==> src/rtl/mdr_mem_if.sv <==
// Memory data register with a request/acknowledge memory engine.
// Handles byte/half/full accesses with lane extraction, extension, replication and a wait timeout.
module mdr_mem_if #(
   parameter int DATA_WIDTH = 32,
   parameter int TIMEOUT    = 15,
   localparam int NB        = DATA_WIDTH / 8,
   localparam int OW        = $clog2(NB)
) (
   input  logic                  clk,
   input  logic                  reset,
   input  logic                  mdr_in,
   input  logic [DATA_WIDTH-1:0] bus_mux_out,
   input  logic                  mem_read,
   input  logic                  mem_write,
   input  logic [1:0]            size,
   input  logic                  sign_ext,
   input  logic [OW-1:0]         addr_ofs,
   input  logic [DATA_WIDTH-1:0] m_data_in,
   input  logic                  m_ack,
   output logic                  m_req,
   output logic                  m_we,
   output logic [NB-1:0]         m_be,
   output logic [DATA_WIDTH-1:0] m_data_out,
   output logic                  busy,
   output logic                  done,
   output logic                  err,
   output logic [DATA_WIDTH-1:0] mdr_output
);

   localparam logic [1:0] IDLE = 2'd0;
   localparam logic [1:0] RD   = 2'd1;
   localparam logic [1:0] WR   = 2'd2;

   localparam int CW = (TIMEOUT < 2) ? 1 : $clog2(TIMEOUT);
   localparam logic [CW-1:0] LAST_WAIT = CW'(TIMEOUT - 1);

   localparam logic [NB-1:0]         ONE_LANE  = NB'(1);
   localparam logic [NB-1:0]         TWO_LANE  = NB'(3);
   localparam logic [DATA_WIDTH-1:0] BYTE_MASK = DATA_WIDTH'(8'hFF);
   localparam logic [DATA_WIDTH-1:0] HALF_MASK = DATA_WIDTH'(16'hFFFF);

   logic [1:0]            state;
   logic [DATA_WIDTH-1:0] mdr;
   logic [1:0]            lat_size;
   logic                  lat_sext;
   logic [OW-1:0]         lat_ofs;
   logic [CW-1:0]         wait_cnt;

   logic                  start;
   logic                  reject;
   logic [NB-1:0]         start_be;
   logic [DATA_WIDTH-1:0] wr_data;
   logic [DATA_WIDTH-1:0] rd_shift;
   logic [DATA_WIDTH-1:0] rd_val;

   assign busy       = (state != IDLE);
   assign mdr_output = mdr;
   assign start      = mem_read | mem_write;

   assign reject = (mem_read & mem_write)
                 | (size == 2'b11)
                 | ((size == 2'b01) & addr_ofs[0])
                 | ((size == 2'b10) & (addr_ofs != '0));

   always_comb begin
      start_be = '1;
      wr_data  = mdr;
      case (size)
         2'b00: begin
            start_be = ONE_LANE << addr_ofs;
            wr_data  = {NB{mdr[7:0]}};
         end
         2'b01: begin
            start_be = TWO_LANE << addr_ofs;
            wr_data  = {(DATA_WIDTH/16){mdr[15:0]}};
         end
         default: begin
            start_be = '1;
            wr_data  = mdr;
         end
      endcase
   end

   // Shift the addressed lane down to bit 0, then mask and fill the upper bits
   assign rd_shift = m_data_in >> {lat_ofs, 3'b000};

   always_comb begin
      rd_val = rd_shift;
      case (lat_size)
         2'b00:   rd_val = (rd_shift & BYTE_MASK)
                         | ({DATA_WIDTH{lat_sext & rd_shift[7]}} & ~BYTE_MASK);
         2'b01:   rd_val = (rd_shift & HALF_MASK)
                         | ({DATA_WIDTH{lat_sext & rd_shift[15]}} & ~HALF_MASK);
         default: rd_val = rd_shift;
      endcase
   end

   always_ff @(posedge clk or posedge reset) begin
      if (reset) begin
         state      <= IDLE;
         mdr        <= '0;
         lat_size   <= '0;
         lat_sext   <= 1'b0;
         lat_ofs    <= '0;
         wait_cnt   <= '0;
         m_req      <= 1'b0;
         m_we       <= 1'b0;
         m_be       <= '0;
         m_data_out <= '0;
         done       <= 1'b0;
         err        <= 1'b0;
      end else begin
         done <= 1'b0;
         err  <= 1'b0;
         case (state)
            IDLE: begin
               if (start) begin
                  if (reject) begin
                     err <= 1'b1;
                  end else begin
                     state      <= mem_write ? WR : RD;
                     lat_size   <= size;
                     lat_sext   <= sign_ext;
                     lat_ofs    <= addr_ofs;
                     wait_cnt   <= '0;
                     m_req      <= 1'b1;
                     m_we       <= mem_write;
                     m_be       <= start_be;
                     m_data_out <= mem_write ? wr_data : '0;
                  end
               end else if (mdr_in) begin
                  mdr <= bus_mux_out;
               end
            end
            RD, WR: begin
               // Acknowledge in the final permitted cycle still completes normally
               if (m_ack || (wait_cnt == LAST_WAIT)) begin
                  state      <= IDLE;
                  m_req      <= 1'b0;
                  m_we       <= 1'b0;
                  m_be       <= '0;
                  m_data_out <= '0;
                  if (m_ack) begin
                     done <= 1'b1;
                     if (state == RD) mdr <= rd_val;
                  end else begin
                     err <= 1'b1;
                  end
               end else begin
                  wait_cnt <= wait_cnt + 1'b1;
               end
            end
            default: state <= IDLE;
         endcase
      end
   end

endmodule

==> config.mk <==
export PLATFORM = asap7
export DESIGN_NAME = mdr_mem_if
export DESIGN_NICKNAME = d
export VERILOG_FILES = /design/src/rtl/mdr_mem_if.sv
export SDC_FILE = /design/constraint.sdc
export NUM_CORES = 1
export LEC_CHECK = 0
export ABC_AREA = 1
export BUFFER_PORTS_ARGS = -buffer_cell BUFx3_ASAP7_75t_R
export CAP_MARGIN = 15
export CORE_ASPECT_RATIO = 0.9
export CORE_MARGIN = 1.2
export CORE_UTILIZATION = 40
export CORNER = TC
export CTS_BUF_LIST = BUFx8_ASAP7_75t_R
export DETAILED_ROUTE_END_ITERATION = 10
export PLACE_DENSITY_LB_ADDON = 0.25
export SLEW_MARGIN = 40
export SYNTH_ARGS = -nofsm -noshare
export SYNTH_HDL_FRONTEND = slang
export SYNTH_SLANG_ARGS = --single-unit
==> constraint.sdc <==
# times in ps, capacitances in fF
create_clock -name clk -period 500 [get_ports clk]
set_input_delay 25 -clock clk [delete_from_list [all_inputs] [get_ports clk]]
set_output_delay 25 -clock clk [all_outputs]
set_load 5 [all_outputs]
==> impl_metrics.sql, run 1 <==
INSERT INTO impl_metrics (metric_group, metric, value, unit) VALUES
('critical_path', 'r2r_slack', '132', 'ps'),
('routing', 'wl_m4', '222', 'um'),
('critical_path', 'rr_worst_depth', '8', ''),
('synthesis', 'synth_cells', '709', ''),
('synthesis', 'synth_top_cell_area_share', '34.3', '%'),
('global_routing', 'largest_net_degree_at_the_start_of_global_routing', '53', ''),
('cells_and_area', 'design_area', '113', 'um2'),
('global_routing', 'via_count_of_the_first_global_routing_pass', '6323', ''),
('critical_path', 'max_stage_delay', '91', 'ps'),
('routing', 'antenna_violating_nets_post_route', '0', ''),
('critical_path', 'worstReg2RegEnd', 'm_data_out[22]', ''),
('pwr', 'switching_share', '48.1', '%'),
('timing', 'finalSetupTns', '0', 'ps'),
('timing', 'timing.slew.headroom', '46.2', '%'),
('pwr', 'p_clk_share', '14.5', '%'),
('pwr', 'post-layout-total-power', '0.00103', 'W'),
('critical_path', 'critPathRequiredTime', '533', 'ps'),
('hold_path', 'hp-class', 'in -> async', ''),
('status', 'run_status', 'finished, violations left', ''),
('die', 'num_io_pins', '148', ''),
('critical_path', 'crit_fanout', '21', ''),
('timing', 'final-setup-viol-count', '0', ''),
('cells_and_area', 'finalNetCount', '1023', ''),
('critical_path', 'critical_path.slowest_cell', 'DFFASRHQNx1_ASAP7_75t_R', ''),
('cts', 'cts_made_buffers', '9', ''),
('timing', 'timing.final.hold_violations', '2', ''),
('synthesis', 'average_footprint_of_a_synthesized_cell', '0.129', 'um2'),
('cts', 'cts_root_buffer', 'BUFx8_ASAP7_75t_R', ''),
('critical_path', 'worstPathArrival', '400', 'ps'),
('synthesis', 'synthesis.area', '91.7', 'um2'),
('placement', 'placement.io_buffers', '147', ''),
('global_routing', 'grt_util_all_layers', '8.88', '%'),
('pwr', 'p_switching', '0.000497', 'W'),
('cts', 'clk_pin_slew_worst_paths', '18', 'ps'),
('timing', 'post-route-period-util', '73.5', '%'),
('flow_run', 'max_cap_viol_count', '0', ''),
('pwr', 'p_per_cell_area', '9170', 'mW/mm2'),
('cts', 'post_cts.repair.setup_buffers', '0', ''),
('placement', 'gp_congestion', '0.581', ''),
('placement', 'detailedPlacementHpwl', '1830', 'um'),
('timing', 'clock-skew-final', '4.27', 'ps'),
('pwr', 'seq_power_share', '27.5', '%'),
('synthesis', 'ys_top_cells_by_area', 'DFFASRHQNx1_ASAP7_75t_R (34%), OAI21x1_ASAP7_75t_R (18%), NOR2x1_ASAP7_75t_R (8.7%)', ''),
('global_routing', 'grt.overflow.total', '0', ''),
('synthesis', 'netlist.top_cell.by_area', 'DFFASRHQNx1_ASAP7_75t_R', ''),
('status', 'failed_checks', 'negative hold slack', ''),
('critical_path', 'setup.worst_path.start_class', 'register', ''),
('timing', 'max_clock_freq', '2720', 'MHz'),
('die', 'floorplan.die.width', '18.4', 'um'),
('cts', 'buffers_from_clock_root_to_sink_at_most', '2', ''),
('critical_path', 'timing.critical_path.to_type', 'register', ''),
('cts', 'clock_sinks', '83', ''),
('cells_and_area', 'antenna_cells', '0', ''),
('routing', 'wl_m3', '1030', 'um'),
('timing', 'worstMarginPinSlew', '172', 'ps'),
('timing', 'timing.final.max_slew_violations', '0', ''),
('routing', 'num_vias', '7076', ''),
('global_routing', 'global_route_wire_length_before_repair', '3470', 'um'),
('die', 'design.die.area', '308', 'um2'),
('routing', 'detailedRoute.firstPassIterationCount', '3', ''),
('critical_path', 'crit_chain', 'NOR2x2, INVx1, NAND2x2, NOR2x1, AOI21x1, INVx8, NOR2x2, OAI21x1', ''),
('timing', 'post-route-min-period', '368', 'ps'),
('timing', 'fin_hold_ws', '-0.719', 'ps'),
('die', 'core_area', '223', 'um2'),
('synthesis', 'synth-seq-cells', '83', ''),
('cts', 'worstSkewPairLatency', '56', 'ps'),
('die', 'core.rowCount', '52', ''),
('cts', 'tritoncts', 'built', ''),
('pwr', 'irDropWorstVdd', '0.00344', 'V'),
('placement', 'dpl-instance-area', '108', 'um2'),
('critical_path', 'crit_type', 'reg -> reg', '');
-- routing by layer --
| layer | global-route usage [%] | share of wire, % |
|---|---|---|
| M2 | 21.9 | 40 |
| M3 | 16.6 | 46 |
| M4 | 2.56 | 9.9 |
| M5 | 2.49 | 3.9 |
| M6 | 0 | 0 |
| M7 | 0 | 0 |
-- critical path: cells and delay by family, from the launching register on --
| family | cells | cell delay (ps) |
|---|---|---|
| compound gates | 2 | 57 |
| buf+inv | 2 | 49 |
| flops | 1 | 91 |
| simple gates | 4 | 139 |
-- cell type report --
type                    count  area [um2]
well taps                 104        3.03
clock buffers              11        1.92
multi-input cells         479        51.0
repair buffers            190        16.5
flip-flops and latches     83        31.5
inverters                 102        4.68
clock inverters             5       0.335
tie cells                  83        3.63
fillers                  1272         110
-- timing repair --
action                                 4_1_cts  5_1_grt
endpoints found under the hold margin       27        0
setup endpoints to repair                    0        0
hold buffers                                27        0
resized for setup                            0        0
-- worst max path at each step --
stage	start	to	cells after the start
floorplan	state[1]	m_req	9
global placement	lat_ofs[0]	mdr_output[16]	7
detailed placement	state[1]	m_data_out[22]	8
CTS	state[1]	m_data_out[22]	8
global route	state[1]	m_data_out[22]	8
finish	state[1]	m_data_out[22]	8
-- through the flow --
step	cells	hold WS [ps]	utilization [%]	worst slack, ps
global placement	1010	50.3	48.3	137
global route	1057	3.43	50.5	117
finish	1057	-0.719	50.5	132
floorplan	791	32.9	-	198
CTS	1055	3.53	50.4	135
detailed placement	1012	50.4	48.5	137
-- cell families after synthesis --
kind of cell           count (synthesis)  share of synthesized area (%)
DFF                                   83                           34.3
other                                  1                         0.0477
buffers and inverters                146                           10.0
and+or+nand+nor                      248                           27.1
AOI/OAI and AO/OA                    231                           28.5
-- registers in the layout, summed over array words and instances (netlist names) --
signal and count:
m_data_out 32, mdr_output 32, m_be 4, wait_cnt 4, lat_ofs 2, lat_size 2
state 2, done 1, err 1, lat_sext 1, m_req 1, m_we 1
-- synth_stat cells, drive strengths merged --
| master | count |
|---|---|
| OAI21 | 142 |
| INV | 102 |
| NOR2 | 98 |
| DFFASRHQN | 83 |
| NAND2 | 78 |
| BUF | 44 |
| AO21 | 33 |
| NAND3 | 32 |
| AOI21 | 30 |
| AND2 | 23 |
| OA21 | 13 |
| AOI22 | 11 |
| OR3 | 9 |
| AND3 | 5 |
| AND4 | 1 |
| AO32 | 1 |
| OAI22 | 1 |
| OR2 | 1 |
| OR4 | 1 |
| TIEHI | 1 |
-- power by group through the flow --
| stage | clock, W | sequential (W) | combinational [W] |
|---|---|---|---|
| 2_1_floorplan | 0 | 0.000283 | 0.000463 |
| 3_3_place_gp | 0 | 0.000288 | 0.000591 |
| 3_5_place_dp | 0 | 0.000288 | 0.000595 |
| 4_1_cts | 0.000150 | 0.000284 | 0.000599 |
| 5_1_grt | 0.000157 | 0.000287 | 0.000627 |
| 6_report | 0.000149 | 0.000283 | 0.000600 |
-- cells in the final DEF, fill, tap and decap left out, types with 4 or more instances in the layout --
cell type                netlist  final
NAND2x1_ASAP7_75t_R           72     72
DFFASRHQNx1_ASAP7_75t_R       83     83
AND3x1_ASAP7_75t_R             5      5
INVx2_ASAP7_75t_R              4      5
NAND3x1_ASAP7_75t_R           32     32
TIEHIx1_ASAP7_75t_R            1     83
AOI22x1_ASAP7_75t_R           11     11
OR3x1_ASAP7_75t_R              9      9
BUFx3_ASAP7_75t_R              9    158
AOI21x1_ASAP7_75t_R           30     30
AO21x1_ASAP7_75t_R            33     33
OAI21x1_ASAP7_75t_R          142    142
BUFx8_ASAP7_75t_R              0     11
BUFx6f_ASAP7_75t_R            12      5
NAND2x2_ASAP7_75t_R            6      6
INVx1_ASAP7_75t_R             96     96
NOR2x1_ASAP7_75t_R            91     91
AND2x2_ASAP7_75t_R            23     23
INVx3_ASAP7_75t_R              1      4
OA21x2_ASAP7_75t_R            13     13
NOR2x2_ASAP7_75t_R             7      7
BUFx2_ASAP7_75t_R             19     27
(Power assumes the default switching activity.)
==> run 2, diff against run 1 <==
==> constraint.sdc (replaced) <==
# times in ps, capacitances in fF
create_clock -name clk -period 330 [get_ports clk]
set_input_delay 16.5 -clock clk [delete_from_list [all_inputs] [get_ports clk]]
set_output_delay 16.5 -clock clk [all_outputs]
set_load 5 [all_outputs]
==> run 2 against run 1 <==
Compared with the run above:
- routed wire length grew 1.4%
- critical endpoint is now m_data_out[31]
- the flow now finishes without violations
- first-iteration DRC count increased by 0.82%
- register-to-register slack got worse by 120 ps
- largest power group unchanged
- clock-buffer cell count did not move
- final area is 2.7% higher
- die area unchanged
==> impl_metrics.sql, run 2 (synthesis gave the netlist of run 1 again) <==
INSERT INTO impl_metrics (metric_group, metric, value, unit) VALUES
('status', 'run_status', 'finished, final reports clean', ''),
('critical_path', 'critPathRequiredTime', '366', 'ps'),
('timing', 'timing.slew.headroom', '46.1', '%'),
('critical_path', 'worstPathArrival', '355', 'ps'),
('die', 'floorplan.die.width', '18.4', 'um'),
('cells_and_area', 'seq_area', '31.5', 'um2'),
('die', 'design.die.area', '308', 'um2'),
('cts', 'tritoncts', 'built', ''),
('placement', 'gp_congestion', '0.555', ''),
('hold_path', 'min_delay_worst_endpoint', 'mdr_output[5]', ''),
('timing', 'finalSetupTns', '0', 'ps'),
('flow_run', 'max_cap_viol_count', '0', ''),
('critical_path', 'r2r_slack', '10', 'ps'),
('routing', 'antenna_violating_nets_post_route', '0', ''),
('routing', 'num_vias', '7089', ''),
('die', 'num_io_pins', '148', ''),
('cts', 'cts_root_buffer', 'BUFx8_ASAP7_75t_R', ''),
('die', 'core_area', '223', 'um2'),
('timing', 'post-route-min-period', '320', 'ps'),
('die', 'core.rowCount', '52', ''),
('routing', 'detail_route.wirelength', '2270', 'um'),
('hold_path', 'hp-class', 'in -> reg', ''),
('critical_path', 'rr_worst_depth', '8', ''),
('timing', 'final-setup-viol-count', '0', ''),
('hold_path', 'hold_path_depth', '4', ''),
('placement', 'placement.io_buffers', '147', ''),
('pwr', 'p_per_cell_area', '13700', 'mW/mm2'),
('critical_path', 'crit_type', 'reg -> reg', ''),
('global_routing', 'via_count_of_the_first_global_routing_pass', '6507', ''),
('global_routing', 'largest_net_degree_at_the_start_of_global_routing', '67', ''),
('pwr', 'irDropWorstVdd', '0.00450', 'V'),
('cells_and_area', 'most-common-layout-cells', 'BUFx3_ASAP7_75t_R (162), OAI21x1_ASAP7_75t_R (142), INVx1_ASAP7_75t_R (96), NOR2x1_ASAP7_75t_R (91)', ''),
('cells_and_area', 'drive_gt1_share', '29.9', '%'),
('timing', 'post-route-period-util', '96.9', '%'),
('routing', 'drt_iter0_markers', '123', ''),
('placement', 'detailedPlacementHpwl', '1830', 'um'),
('timing', 'rsz_0062_raised_after_global_routing', 'false', ''),
('cells_and_area', 'finalNetCount', '1056', ''),
('pwr', 'cellLeakagePower', '84.4', 'nW'),
('timing', 'timing.final.max_slew_violations', '0', ''),
('global_routing', 'grt.overflow.total', '0', ''),
('cts', 'buffers_from_clock_root_to_sink_at_most', '2', ''),
('critical_path', 'setup.worst_path.start_class', 'register', ''),
('global_routing', 'grt_util_all_layers', '9.09', '%'),
('routing', 'drcViolationCount', '0', ''),
('global_routing', 'global_route_wire_length_before_repair', '3570', 'um'),
('cells_and_area', 'layout_commonest_cell', 'BUFx3_ASAP7_75t_R', ''),
('cts', 'clk_pin_slew_worst_paths', '18', 'ps'),
('timing', 'max_clock_freq', '3130', 'MHz'),
('routing', 'route.detailed.wl_per_inst', '2.08', 'um'),
('critical_path', 'worstReg2RegEnd', 'm_data_out[31]', ''),
('critical_path', 'crit_fanout', '17', ''),
('die', 'die_height', '16.8', 'um'),
('timing', 'worstMarginPinSlew', '172', 'ps'),
('cells_and_area', 'area_taken_by_multi_input_logic_gates', '51.0', 'um2'),
('critical_path', 'timing.critical_path.to_type', 'register', ''),
('cells_and_area', 'layout.filler_cells', '1214', ''),
('hold_path', 'hp-start', 'bus_mux_out[5]', ''),
('critical_path', 'critical_path.reg2reg.startpoint', 'state[1]', ''),
('cells_and_area', 'antenna_cells', '0', ''),
('cts', 'post_cts.repair.setup_buffers', '0', ''),
('pwr', 'post-layout-total-power', '0.00158', 'W'),
('die', 'initial_core_util', '41.1', '%'),
('routing', 'detailedRoute.firstPassIterationCount', '4', ''),
('timing', 'clock-skew-final', '3.54', 'ps'),
('routing', 'routed_via_density', '6.50', ''),
('cells_and_area', 'area_delta_synth_final', '26.1', '%'),
('timing', 'timing.final.hold_violations', '0', ''),
('cts', 'clock_sinks', '83', ''),
('cts', 'cts_made_buffers', '9', ''),
('cts', 'worstSkewPairLatency', '55', 'ps'),
('cts', 'ctsHtreeMaxLevel', '3', '');
## run 2: changes by cell type in the layout (fill, tap and decap cells not counted)
cell,previous run,this run
BUFx2_ASAP7_75t_R,27,48
BUFx6f_ASAP7_75t_R,5,13
BUFx3_ASAP7_75t_R,158,162
INVx2_ASAP7_75t_R,5,6
INVx3_ASAP7_75t_R,4,3
## run 2: area by class of cell
| cell class | instances | share of cell area, % |
|---|---|---|
| repair buffers | 223 | 16.9 |
| multi-input cells | 479 | 44.1 |
| clock buffers | 11 | 1.67 |
| clock inverters | 5 | 0.290 |
| tie cells | 83 | 3.14 |
| well taps | 104 | 2.62 |
| flip-flops and latches | 83 | 27.2 |
| inverters | 102 | 4.04 |
## run 2: metal layers
metal / share of wire (%) / up-vias / wire [um] / track usage, %
M6: 0 / 0 / 0 / 0
M2: 40 / 3868 / 916 / 21.6
M4: 8.2 / 98 / 187 / 2.56
M7: 0 / - / 0 / 0
M1: - / 2739 / - / -
M3: 47 / 384 / 1070 / 17.4
M5: 4.1 / 0 / 94 / 2.98
## run 2: report_power, final
part	total, W	internal (W)	switching, W
sequential	0.000428	0.000372	0.0000565
clock	0.000227	0.000118	0.000109
combinational	0.000925	0.000332	0.000593
## run 2: worst max-delay path by stage
stage	start	to	slack [ps]
floorplan	state[1]	m_req	28
global placement	state[1]	m_data_out[5]	14
finish	state[1]	m_data_out[31]	10
global route	state[1]	m_data_out[31]	6
CTS	state[1]	m_data_out[31]	15
detailed placement	state[1]	m_data_out[31]	16
## run 2: stage by stage
stage	worst slack, ps	area (um2)	hold slack (ps)	std cells	utilization, %
floorplan	28.0	95.2	24.4	791	-
CTS	14.6	116	0.501	1090	51.9
global route	5.88	116	0.629	1090	51.9
global placement	14.0	109	34.4	1023	49.1
finish	10.1	116	2.13	1090	51.9
detailed placement	16.0	110	34.4	1026	49.3
## run 2: worst max-delay path, stage by stage (launching register included)
cell and delay [ps]:
DFFASRHQNx1_ASAP7_75t_R 81, NOR2x2_ASAP7_75t_R 25, INVx1_ASAP7_75t_R 19, NAND2x2_ASAP7_75t_R 15, NOR2x1_ASAP7_75t_R 19, AOI21x1_ASAP7_75t_R 36, BUFx3_ASAP7_75t_R 58, NAND3x1_ASAP7_75t_R 25
NAND2x2_ASAP7_75t_R 13
## run 2: repair_timing
item                                   4_1_cts  5_1_grt
endpoints found under the hold margin       49        0
gates resized for setup                      0        0
hold buffers                                48        0
==> run 3, diff against run 2 <==
--- a/config.mk
+++ b/config.mk
@@ -5,7 +5,6 @@
 export SDC_FILE = /design/constraint.sdc
 export NUM_CORES = 1
 export LEC_CHECK = 0
-export ABC_AREA = 1
 export BUFFER_PORTS_ARGS = -buffer_cell BUFx3_ASAP7_75t_R
 export CAP_MARGIN = 15
 export CORE_ASPECT_RATIO = 0.9
==> run 3 against run 2 <==
Compared with the run above:
- worst setup slack improved by 7.5 ps
- register-to-register slack improved by 8 ps
- die area decreased by 14%
- clock skew increased by 0.37 ps
- non-clock buffer count decreased by 36
- via count decreased by 12%
- critical path type unchanged
==> impl_metrics.sql, run 3 <==
INSERT INTO impl_metrics (metric_group, metric, value, unit) VALUES
('critical_path', 'worstReg2RegEnd', 'mdr_output[29]', ''),
('timing', 'timing.final.hold_violations', '0', ''),
('critical_path', 'rr_worst_depth', '5', ''),
('cells_and_area', 'post_layout_nonfiller_instances', '901', ''),
('cells_and_area', 'antenna_cells', '0', ''),
('cts', 'clk_pin_slew_worst_paths', '16', 'ps'),
('cts', 'clock_sinks', '83', ''),
('synthesis', 'async_reset_ff_share', '100', '%'),
('routing', 'drt_iter0_markers', '199', ''),
('global_routing', 'gr-usage-m3', '17.5', '%'),
('die', 'num_io_pins', '148', ''),
('die', 'initial_core_util', '40.8', '%'),
('global_routing', 'grt_util_all_layers', '9.18', '%'),
('synthesis', 'leading_cell_types_by_count_after_synthesis', 'INVx1_ASAP7_75t_R (101), DFFASRHQNx1_ASAP7_75t_R (83), AO21x1_ASAP7_75t_R (44)', ''),
('synthesis', 'yosysUniqueCellTypes', '32', ''),
('cells_and_area', 'layout.filler_cells', '1023', ''),
('routing', 'detail_route.wirelength', '2030', 'um'),
('critical_path', 'r2r_slack', '18', 'ps'),
('global_routing', 'global_route.usage.m2', '21.9', '%'),
('synthesis', 'average_footprint_of_a_synthesized_cell', '0.135', 'um2'),
('cells_and_area', 'area_delta_synth_final', '26.6', '%'),
('timing', 'post-route-period-util', '94.6', '%'),
('critical_path', 'timing.critical_path.to_type', 'register', ''),
('routing', 'routed_via_density', '6.90', ''),
('cells_and_area', 'drive_gt1_share', '37.9', '%'),
('routing', 'route.detailed.wl_per_inst', '2.25', 'um'),
('synthesis', 'synth_top_cell_area_share', '40.9', '%'),
('cells_and_area', 'layout_commonest_cell', 'BUFx3_ASAP7_75t_R', ''),
('cells_and_area', 'most-common-layout-cells', 'BUFx3_ASAP7_75t_R (160), INVx1_ASAP7_75t_R (104), DFFASRHQNx1_ASAP7_75t_R (83), TIEHIx1_ASAP7_75t_R (83), AO21x1_ASAP7_75t_R (44)', ''),
('routing', 'drcViolationCount', '0', ''),
('placement', 'placement.io_buffers', '147', ''),
('timing', 'rsz_0062_raised_after_global_routing', 'false', ''),
('placement', 'numPlacedInstances', '866', ''),
('global_routing', 'grt_busiest_layer', 'M2', ''),
('global_routing', 'largest_net_degree_at_the_start_of_global_routing', '84', ''),
('critical_path', 'worstPathArrival', '350', 'ps'),
('synthesis', 'yosysWarnings', '1', ''),
('placement', 'dpl-instance-area', '94.2', 'um2'),
('timing', 'timing.slew.headroom', '46.4', '%'),
('critical_path', 'setup.worst_path.start_class', 'register', ''),
('cts', 'buffers_from_clock_root_to_sink_at_most', '2', ''),
('timing', 'timing.final.max_slew_violations', '0', ''),
('critical_path', 'critPathRequiredTime', '368', 'ps'),
('die', 'core.rowCount', '48', ''),
('die', 'design.die.area', '265', 'um2'),
('cells_and_area', 'finalCoreUtilization', '51.6', '%'),
('placement', 'detailedPlacementHpwl', '1600', 'um'),
('timing', 'clock-skew-final', '3.91', 'ps'),
('pwr', 'irDropWorstVdd', '0.00327', 'V'),
('global_routing', 'via_count_of_the_first_global_routing_pass', '5789', ''),
('cts', 'ctsResizeCount', '0', ''),
('hold_path', 'hp-class', 'in -> reg', ''),
('die', 'die_height', '15.6', 'um'),
('timing', 'finalSetupTns', '0', 'ps'),
('hold_path', 'hold_path_depth', '4', ''),
('timing', 'max_clock_freq', '3200', 'MHz'),
('cts', 'cts_root_buffer', 'BUFx8_ASAP7_75t_R', ''),
('synthesis', 'seq_area_frac_synth', '40.9', '%'),
('cts', 'tritoncts', 'built', ''),
('timing', 'worstMarginPinSlew', '171', 'ps'),
('synthesis', 'synth-seq-cells', '83', ''),
('synthesis', 'synth_most_common_cell', 'INVx1_ASAP7_75t_R', ''),
('critical_path', 'critical_path.reg2reg.startpoint', 'lat_ofs[1]', ''),
('hold_path', 'min_delay_worst_endpoint', 'mdr_output[4]', ''),
('cts', 'ctsHtreeMaxLevel', '3', ''),
('routing', 'antenna_violating_nets_post_route', '0', ''),
('cts', 'cts_made_buffers', '9', ''),
('hold_path', 'hp-start', 'bus_mux_out[4]', ''),
('synthesis', 'postSynth.topFlopCell', 'DFFASRHQNx1_ASAP7_75t_R', ''),
('pwr', 'cellLeakagePower', '71.3', 'nW'),
('critical_path', 'crit_fanout', '17', ''),
('timing', 'final-setup-viol-count', '0', ''),
('status', 'run_status', 'finished, final reports clean', ''),
('routing', 'num_vias', '6216', ''),
('global_routing', 'grt.m4_usage', '2.69', '%'),
('die', 'floorplan.die.width', '17.0', 'um'),
('placement', 'gp_congestion', '0.563', ''),
('die', 'core_area', '189', 'um2'),
('timing', 'post-route-min-period', '312', 'ps'),
('cells_and_area', 'design_area', '97.5', 'um2'),
('critical_path', 'crit_type', 'reg -> reg', ''),
('cells_and_area', 'seq_area', '31.5', 'um2'),
('synthesis', 'ys_top_cells_by_area', 'DFFASRHQNx1_ASAP7_75t_R (41%), OAI22x1_ASAP7_75t_R (7.2%), INVx1_ASAP7_75t_R (5.7%)', ''),
('synthesis', 'netlist.top_cell.by_area', 'DFFASRHQNx1_ASAP7_75t_R', ''),
('synthesis', 'synthesis.area', '77.0', 'um2'),
('global_routing', 'global_route_wire_length_before_repair', '3070', 'um'),
('cells_and_area', 'area_taken_by_multi_input_logic_gates', '36.8', 'um2'),
('cells_and_area', 'finalNetCount', '876', ''),
('global_routing', 'grt.overflow.total', '0', ''),
('pwr', 'p_per_cell_area', '13600', 'mW/mm2'),
('synthesis', 'synth_cells', '569', ''),
('routing', 'detailedRoute.firstPassIterationCount', '3', ''),
('flow_run', 'max_cap_viol_count', '0', ''),
('cts', 'worstSkewPairLatency', '55', 'ps');
## run 3: worst max-delay path by stage
stage | endpoint | depth (start not counted) | start
floorplan | m_data_out[22] | 9 | state[1]
CTS | mdr_output[29] | 5 | lat_ofs[1]
detailed placement | mdr_output[29] | 5 | lat_ofs[1]
finish | mdr_output[29] | 5 | lat_ofs[1]
global placement | mdr_output[15] | 5 | lat_ofs[1]
global route | mdr_output[15] | 5 | lat_ofs[1]
## run 3: timing repair
action / in CTS / in global routing
setup buffers: 0 / 0
hold endpoints to repair: 15 / 6
hold buffers: 14 / 6
## run 3: cells by family after synthesis
kind of cell	after synthesis	share of synthesized area (%)
xor gates and xnor gates	3	0.644
AOI/OAI and AO/OA	216	33.4
other	1	0.0568
DFF	83	40.9
and+or+nand+nor	117	13.7
buffers and inverters	149	11.4
## run 3: area by class of cell
class	count	area share, %
clock buffer	9	1.61
clock inverter	6	0.344
inverter	101	4.54
multi-input combinational	336	37.7
sequential	83	32.3
tap	96	2.87
tie	83	3.72
timing repair buffer	187	17.0
## run 3: per-stage QoR
stage / total power [W] / hold slack (ps) / worst slack (ps)
2_1_floorplan: 0.000934 / 11.6 / 11.7
4_1_cts: 0.00133 / 0.0450 / 19.6
5_1_grt: 0.00137 / -0.0238 / 7.80
6_report: 0.00132 / 1.39 / 17.7
3_5_place_dp: 0.00113 / 34.3 / 19.2
3_3_place_gp: 0.00112 / 33.8 / 23.5
## run 3: power breakdown
group          switching, W  internal (W)
logic              0.000391      0.000293
registers         0.0000809      0.000358
clock network      0.000103     0.0000975
## run 3: worst max-delay path, stage by stage, from the launching register on
cell and delay, ps:
DFFASRHQNx1_ASAP7_75t_R 65, INVx1_ASAP7_75t_R 48, AO211x2_ASAP7_75t_R 52, AND3x1_ASAP7_75t_R 73, OR4x1_ASAP7_75t_R 31, AO22x1_ASAP7_75t_R 22
## run 3: layer usage
| metal | up-vias | wire length [um] |
|---|---|---|
| M7 | - | 0 |
| M6 | 0 | 0 |
| M5 | 0 | 77 |
| M4 | 81 | 209 |
| M3 | 414 | 954 |
| M2 | 3387 | 787 |
| M1 | 2334 | - |
